**config.mk**
```make
export PLATFORM = asap7
export DESIGN_NAME = sw_time_counter
export DESIGN_NICKNAME = d
export VERILOG_FILES = /design/src/rtl/sw_pkg.sv /design/src/rtl/sw_bcd_digit.sv /design/src/rtl/sw_time_counter.sv
export SDC_FILE = /design/constraint.sdc
export NUM_CORES = 1
export LEC_CHECK = 0
export BUFFER_PORTS_ARGS = -buffer_cell BUFx4_ASAP7_75t_R
export CORE_ASPECT_RATIO = 1.1
export CORE_MARGIN = 1
export CORE_UTILIZATION = 59
export CORNER = BC
export CTS_CLUSTER_DIAMETER = 10
export CTS_CLUSTER_SIZE = 24
export DETAILED_ROUTE_END_ITERATION = 10
export GPL_TIMING_DRIVEN = 0
export PLACE_DENSITY = 0.81
export SYNTH_ARGS = -nofsm -noshare
export SYNTH_HDL_FRONTEND = slang
export SYNTH_SLANG_ARGS = --single-unit
export TNS_END_PERCENT = 1
```
**constraint.sdc**
```tcl
# times in ps, capacitances in fF
create_clock -name clk -period 250 [get_ports clk]
set_input_delay 25 -clock clk [delete_from_list [all_inputs] [get_ports clk]]
set_output_delay 25 -clock clk [all_outputs]
set_load 1 [all_outputs]
```
**src/rtl/sw_pkg.sv**
```systemverilog
// Shared widths, digit limits and default time base for the stopwatch time counter.
package sw_pkg;

    localparam int BCD_W  = 4;
    localparam int SECT_W = 3;

    localparam int TENTHS_MAX   = 9;
    localparam int SEC_ONES_MAX = 9;
    localparam int SEC_TENS_MAX = 5;
    localparam int MIN_ONES_MAX = 9;

    localparam int DEFAULT_TICKS_PER_TENTH = 10_000_000;

    // Total number of distinct displayed times, 0:00.0 .. 9:59.9.
    function automatic int time_span();
        return (TENTHS_MAX + 1) * (SEC_ONES_MAX + 1) * (SEC_TENS_MAX + 1) * (MIN_ONES_MAX + 1);
    endfunction

endpackage

```
**src/rtl/sw_bcd_digit.sv**
```systemverilog
// One wrapping counter digit of the stopwatch chain; values above MAX fold to 0 on the next advance.
module sw_bcd_digit #(
    parameter int MAX = 9,
    parameter int W   = 4
) (
    input  logic         clk,
    input  logic         reset,
    input  logic         clr,
    input  logic         inc_in,
    output logic [W-1:0] q,
    output logic         carry_out
);

    localparam logic [W-1:0] MAX_V = W'(MAX);

    logic [W-1:0] q_r;
    logic [W-1:0] q_nxt_s;

    // Next digit value: clear, advance with rollover, or hold.
    always_comb begin
        q_nxt_s = q_r;
        if (clr) begin
            q_nxt_s = '0;
        end else if (inc_in) begin
            if (q_r >= MAX_V) begin
                q_nxt_s = '0;
            end else begin
                q_nxt_s = q_r + W'(1);
            end
        end else begin
            q_nxt_s = q_r;
        end
    end

    // Digit register.
    always_ff @(posedge clk) begin
        if (reset) begin
            q_r <= '0;
        end else begin
            q_r <= q_nxt_s;
        end
    end

    assign q         = q_r;
    assign carry_out = inc_in & (q_r == MAX_V);

endmodule

```
**src/rtl/sw_time_counter.sv**
```systemverilog
// Stopwatch time base: prescales clk to 0.1 s advances and counts M:SS.t in a four-digit chain.
module sw_time_counter
    import sw_pkg::*;
#(
    parameter int TICKS_PER_TENTH = DEFAULT_TICKS_PER_TENTH,
    parameter int PRESC_W         = 24
) (
    input  logic              clk,
    input  logic              reset,
    input  logic              init_regs,
    input  logic              count_enabled,
    output logic [BCD_W-1:0]  tenths,
    output logic [BCD_W-1:0]  sec_ones,
    output logic [SECT_W-1:0] sec_tens,
    output logic [BCD_W-1:0]  min_ones,
    output logic              tick,
    output logic              wrap
);

    localparam logic [PRESC_W-1:0] PRESC_LAST = PRESC_W'(TICKS_PER_TENTH - 1);

    logic [PRESC_W-1:0] presc_r;
    logic [PRESC_W-1:0] presc_nxt_s;
    logic               tick_r;
    logic               wrap_r;
    logic               at_last_s;
    logic               advance_s;
    logic               c_tenths_s;
    logic               c_sec_ones_s;
    logic               c_sec_tens_s;
    logic               c_min_ones_s;

    // A corrupted prescaler beyond the last count is treated as a terminal count.
    assign at_last_s = (presc_r >= PRESC_LAST);
    assign advance_s = count_enabled & ~init_regs & at_last_s;

    // Prescaler next value: clear beats run beats hold.
    always_comb begin
        presc_nxt_s = presc_r;
        if (init_regs) begin
            presc_nxt_s = '0;
        end else if (count_enabled) begin
            if (at_last_s) begin
                presc_nxt_s = '0;
            end else begin
                presc_nxt_s = presc_r + PRESC_W'(1);
            end
        end else begin
            presc_nxt_s = presc_r;
        end
    end

    // Prescaler and tick/wrap pulse registers.
    always_ff @(posedge clk) begin
        if (reset) begin
            presc_r <= '0;
            tick_r  <= 1'b0;
            wrap_r  <= 1'b0;
        end else begin
            presc_r <= presc_nxt_s;
            tick_r  <= advance_s;
            wrap_r  <= c_min_ones_s;
        end
    end

    sw_bcd_digit #(.MAX(TENTHS_MAX), .W(BCD_W)) u_tenths (
        .clk       (clk),
        .reset     (reset),
        .clr       (init_regs),
        .inc_in    (advance_s),
        .q         (tenths),
        .carry_out (c_tenths_s)
    );

    sw_bcd_digit #(.MAX(SEC_ONES_MAX), .W(BCD_W)) u_sec_ones (
        .clk       (clk),
        .reset     (reset),
        .clr       (init_regs),
        .inc_in    (c_tenths_s),
        .q         (sec_ones),
        .carry_out (c_sec_ones_s)
    );

    sw_bcd_digit #(.MAX(SEC_TENS_MAX), .W(SECT_W)) u_sec_tens (
        .clk       (clk),
        .reset     (reset),
        .clr       (init_regs),
        .inc_in    (c_sec_ones_s),
        .q         (sec_tens),
        .carry_out (c_sec_tens_s)
    );

    // The minutes carry fires only from 9:59.9, so it doubles as the wrap event.
    sw_bcd_digit #(.MAX(MIN_ONES_MAX), .W(BCD_W)) u_min_ones (
        .clk       (clk),
        .reset     (reset),
        .clr       (init_regs),
        .inc_in    (c_sec_tens_s),
        .q         (min_ones),
        .carry_out (c_min_ones_s)
    );

    assign tick = tick_r;
    assign wrap = wrap_r;

endmodule

```
==> flow_metrics.tcl, run 1 <==
set metrics [dict create \
    drive_above_1_share_pct 35.2 \
    power_density_nw_per_um2 10600 \
    vias 2243 \
    outcome "complete, no violations" \
    cts_sinks 41 \
    combPwrFrac_pct 3.7 \
    fin_util_pct 68.9 \
    setup_ws_ps 4.04 \
    ys_types 36 \
    required_ps 282 \
    placed_area_um2 35.3 \
    wirelength_um 517 \
    period_share_pct 98.4 \
    synth_largest_area_cell "DFFHQNx1" \
    fmax_mhz 4070 \
    drt_iter0_markers 26 \
    seqPwrFrac_pct 64.8 \
    tightest_slew_ps 50.7 \
    clk_pin_slew_ps 27 \
    numCtsBuffers 5 \
    cts_tree "built" \
    crit_path_max_fanout 6 \
    syn_inst 245 \
    synth_top_area_share_pct 37.8 \
    grt_pass1_vias 2088 \
    drt_drc_violations_left 0 \
    die_w_um 8.99 \
    io_pins 21 \
    wl_per_cell_um 1.57 \
    first_pass_iters 4 \
    antenna_left 0 \
    synthArstFlopShare_pct 0 \
    h-tree-depth 2 \
    timing_hold_violations_final 0 \
    portBuffers 20 \
    switching_share_pct 22.9 \
    gp_congestion 0.547 \
    p_clk_share_pct 31.5 \
    design_area_um2 36.0 \
    yosysWarnings 1 \
    initial_core_util_pct 60.6 \
    grt_pass1_wl_um 860 \
    ys_ff_latch 41 \
    syn_area_per_cell_um2 0.129 \
    final-setup-viol-count 0 \
    cts_root_buf "BUFx2" \
    dp_hpwl_um 383 \
    place_ws_ps 3.05 \
    path_buf_inv 0 \
    worstPathArrival_ps 278 \
    fin_tns_setup_ps 0 \
    antenna_cells 0 \
    syn-cell-area_um2 31.7 \
    slew_headroom_pct 84.2 \
    end_kind "flop" \
    cp_cell_sequence "OR3x2, OR4x2, OR5x1, OR3x1, XOR2x2, AND2x4" \
    internal_power_mw 0.293 \
    clock_path_buffers 2 \
    clk_latency_ps 39 \
    die_h_um 9.68 \
    gr-usage-all-layers_pct 7.68 \
    final_common_cell "DFFHQNx1" \
    core_um2 52.3 \
    globalRouteOverflowTotal 0 \
    ys.flop_type "DFFHQNx1" \
    grt_max_degree 12 \
    rows 28 \
    synth_area_leaders "DFFHQNx1 38%, AND3x1 5.5%, OAI21x1 5.5%, OR3x1 5.0%, OA21x2 4.2%" \
    total_leakage_power_nw 23.0 \
    ys_seq_area_share_pct 37.8 \
    crit_family "simple AND/OR/NAND/NOR gates" \
    peakVddDrop_mv 2.40 \
    p_switching_mw 0.0870 \
    fin_skew_ps 3.73 \
    final_nets 277 \
    power_mw 0.380 \
    nFillCells 288 \
    slowest_delay_ps 48 \
    crit_type "flop to flop" \
    final_cell_mix "41 x DFFHQNx1, 23 x INVx1, 20 x AND3x1, 20 x BUFx4, 18 x OR3x1" \
    slew_viol_final 0 \
    cts.hold.buffers_added 0 \
    cap_viol_max_count 0 \
    avgViaCountPerCell 6.82 \
    cp_slowest_cell "DFFHQNx1" \
    dieArea_um2 87.0 \
    start_kind "flop" \
    synth_nets 249 \
    min-delay-path-class "input port to flop" \
    finalCriticalPeriod_ps 246 \
    area.growth.synth_to_final_pct 13.6 \
]
registers in the layout, indices dropped and copies added (netlist names):
register,cells
u_sec_ones.q,4
presc_r,24
u_min_ones.q,4
tick,1
wrap,1
u_tenths.q,4
u_sec_tens.q,3
cell usage after synthesis, types with 5 or more instances:
library cell / number
AO21x1: 9
OR5x1: 7
NAND2x1: 13
DFFHQNx1: 41
INVx1: 23
NOR2x1: 7
XOR2x2: 6
OA21x2: 13
OR4x1: 5
AND3x1: 20
OAI21x1: 15
AND2x2: 12
OR3x1: 18
BUFx2: 10
AOI21x1: 5
OR2x2: 7
tightest hold or removal path: cells and delay by family:
kind | cells | cell delay [ps]
buffers and inverters | 1 | 17
and+or+nand+nor | 1 | 13
AOI/OAI and AO/OA | 1 | 6
power groups by stage:
stage          logic [mW]  registers (mW)  clock network (mW)
3_3_place_gp       0.0138           0.256                   0
4_1_cts            0.0139           0.246               0.122
3_5_place_dp       0.0139           0.256                   0
6_report           0.0139           0.246               0.120
2_1_floorplan     0.00942           0.256                   0
5_1_grt            0.0144           0.246               0.127
timing repair:
action	CTS	global route
resized for setup	0	0
setup endpoints to repair	0	1
setup buffers	0	1
per-layer routing:
layer	vias to the layer above	routed length, um	share of wire [%]	track usage [%]
M4	13	40	7.7	2.51
M6	0	0	0	0
M7	-	0	0	0
M3	97	279	54	16.9
M1	920	-	-	-
M5	0	14	2.7	2.41
M2	1213	182	35	15.1
cell type report:
cell class / count / area, um2 / share of cell area (%)
plain buffers: 11 / 0.846 / 2.35
clock buffers: 7 / 0.554 / 1.54
inverters: 23 / 1.01 / 2.80
multi-input cells: 170 / 17.9 / 49.6
flip-flops and latches: 41 / 12.0 / 33.2
well taps: 56 / 1.63 / 4.54
repair buffers: 21 / 2.13 / 5.92
cells by family after synthesis:
logic type | after synthesis | synth area share [%]
AO/OA/AOI/OAI | 54 | 19.7
XOR/XNOR | 8 | 4.05
buffers and inverters | 34 | 5.85
flip-flops | 41 | 37.8
AND/OR/NAND/NOR | 108 | 32.6
path summary, 6_finish.rpt:
kind	cells after the start	start	end	slack, ps
max	6	presc_r[8]	presc_r[22]	4
min	3	reset	u_tenths.q[3]	10
max reg2reg	6	presc_r[8]	presc_r[22]	4
min reg2reg	2	presc_r[3]	presc_r[3]	47
metrics by stage:
stage	cells	hold WS, ps
5_1_grt	329	8.75
4_1_cts	328	8.38
2_1_floorplan	245	30.9
3_5_place_dp	321	45.9
3_3_place_gp	321	45.5
6_report	329	9.73
Note: power is estimated with default switching activity, not from simulation.
==> run 2, diff against run 1 <==
GPL_TIMING_DRIVEN = default   (was 0)
PLACE_DENSITY = default   (was 0.81)
PLACE_DENSITY_LB_ADDON = 0.1   (was default)
TNS_END_PERCENT = default   (was 1)
==> run 2 against run 1 <==
  * Register-to-register slack improved by 9.7 ps
  * Critical path type unchanged
  * Cell area increased by 0.81%
  * Global-route usage decreased by 0.16 points
  * Largest power group unchanged
  * Worst setup slack improved by 9.7 ps
  * Die area unchanged
  * Count of clock-buffer cells in the layout increased by 1
  * Utilization increased by 0.56 points
  * Non-clock buffer count increased by 1
  * Clock skew decreased by 0.23 ps
  * Combinational power increased by 4%
  * Sequential power about the same
  * First-iteration DRC count decreased by 58%
==> flow_metrics.tcl, run 2 (synthesis gave the netlist of run 1 again) <==
set metrics [dict create \
    clock_path_buffers 2 \
    drt_iter0_markers 11 \
    dp_hpwl_um 374 \
    cap_viol_max_count 0 \
    final-setup-viol-count 0 \
    core_um2 52.3 \
    gp_congestion 0.555 \
    fin_tns_setup_ps 0 \
    antenna_cells 0 \
    numCtsBuffers 5 \
    cts_sinks 41 \
    min_delay_worst_endpoint "u_sec_tens.q[1]" \
    h-tree-depth 2 \
    reg2reg_depth 7 \
    start_kind "flop" \
    area.growth.synth_to_final_pct 14.5 \
    final_nets 278 \
    wl_m2_um 187 \
    slew_viol_final 0 \
    wirelength_um 497 \
    drt_drc_violations_left 0 \
    peakVddDrop_mv 3.04 \
    required_ps 280 \
    end_kind "flop" \
    clk_latency_ps 39 \
    wl_m4_um 35 \
    cts_tree "built" \
    die_w_um 8.99 \
    dieArea_um2 87.0 \
    min-delay-path-class "input port to flop" \
    slew_headroom_pct 77.2 \
    grt_pass1_wl_um 845 \
    initial_core_util_pct 60.6 \
    worstHoldStart "reset" \
    largest_register_ffs 24 \
    tightest_slew_ps 73.0 \
    rsz0062_at_grt "false" \
    grt_pass1_vias 2088 \
    total_leakage_power_nw 23.7 \
    gr-usage-all-layers_pct 7.52 \
    final_cell_mix "41 x DFFHQNx1, 23 x INVx1, 20 x AND3x1, 20 x BUFx4, 18 x OR3x1" \
    fmax_mhz 4230 \
    drive_above_1_share_pct 35.6 \
    period_share_pct 94.5 \
    postCtsSetupRepairBufs 0 \
    finalCriticalPeriod_ps 236 \
    route.m3.wl_um 257 \
    min_path_cells 3 \
    globalRouteOverflowTotal 0 \
    first_pass_iters 4 \
    timing_hold_violations_final 0 \
    fin_skew_ps 3.50 \
    cts_root_buf "BUFx2" \
    top_register "presc_r" \
    power_mw 0.380 \
    die_h_um 9.68 \
    r2r_slack_ps 14 \
    outcome "complete, no violations" \
    wl_per_cell_um 1.50 \
    grt_max_degree 21 \
    rows 28 \
    crit_type "flop to flop" \
    worstPathArrival_ps 266 \
    cp-startpoint "presc_r[8]" \
    power_density_nw_per_um2 10500 \
    vias 2243 \
    cts_resized 0 \
    antenna_left 0 \
    crit_path_max_fanout 20 \
    timing.rr.start "presc_r[8]" \
    cts.hold.buffers_added 0 \
    final_common_cell "DFFHQNx1" \
    avgViaCountPerCell 6.78 \
    worst_r2r_endpoint "u_min_ones.q[2]" \
    clk_pin_slew_ps 26 \
    portBuffers 20 \
    io_pins 21 \
]
[run 2: area by class of cell]
cell class / instances / area, um2
sequential: 41 / 12.0
fill: 289 / 16.0
timing repair buffer: 33 / 3.24
multi-input combinational: 170 / 17.9
clock buffer: 8 / 0.583
inverter: 23 / 1.01
tap: 56 / 1.63
[run 2: routing by layer]
metal | share of wire, % | global-route usage, % | vias up
M7 | 0 | 0 | -
M6 | 0 | 0 | 0
M3 | 52 | 16.0 | 91
M4 | 7.0 | 2.32 | 20
M5 | 3.6 | 2.57 | 0
M2 | 38 | 15.5 | 1209
M1 | - | - | 923
[run 2: where the power goes]
group / leakage [nW] / switching [mW] / internal, mW
Sequential: 6.77 / 0.000321 / 0.246
Combinational: 16.6 / 0.00848 / 0.00600
Clock: 0.348 / 0.0766 / 0.0423
[run 2: how the worst max path moves through the flow]
stage	endpoint	slack, ps	depth (start not counted)
final	u_min_ones.q[2]	14	7
after global routing	u_tenths.q[2]	8	7
after CTS	u_tenths.q[2]	14	7
after detailed placement	presc_r[22]	14	6
after global placement	presc_r[22]	17	6
after floorplan	presc_r[22]	11	6
[run 2: critical path, cell delays in order, from the launching register on]
cell      delay, ps
DFFHQNx1         48
OR3x2            29
BUFx3            17
OA21x2           17
OA31x2           22
OA21x2           38
OR5x1            41
OAI21x1          11
[run 2: stage by stage]
| step | instances | cell area, um2 | hold WS, ps | worst slack [ps] | utilization (%) |
|---|---|---|---|---|---|
| floorplan | 245 | 31.7 | 30.9 | 11.4 | - |
| global placement | 323 | 35.7 | 45.6 | 16.8 | 68.3 |
| detailed placement | 323 | 35.7 | 45.5 | 14.5 | 68.3 |
| CTS | 331 | 36.3 | 10.1 | 14.2 | 69.4 |
| global route | 331 | 36.3 | 9.86 | 7.68 | 69.4 |
| finish | 331 | 36.3 | 11.0 | 13.8 | 69.4 |
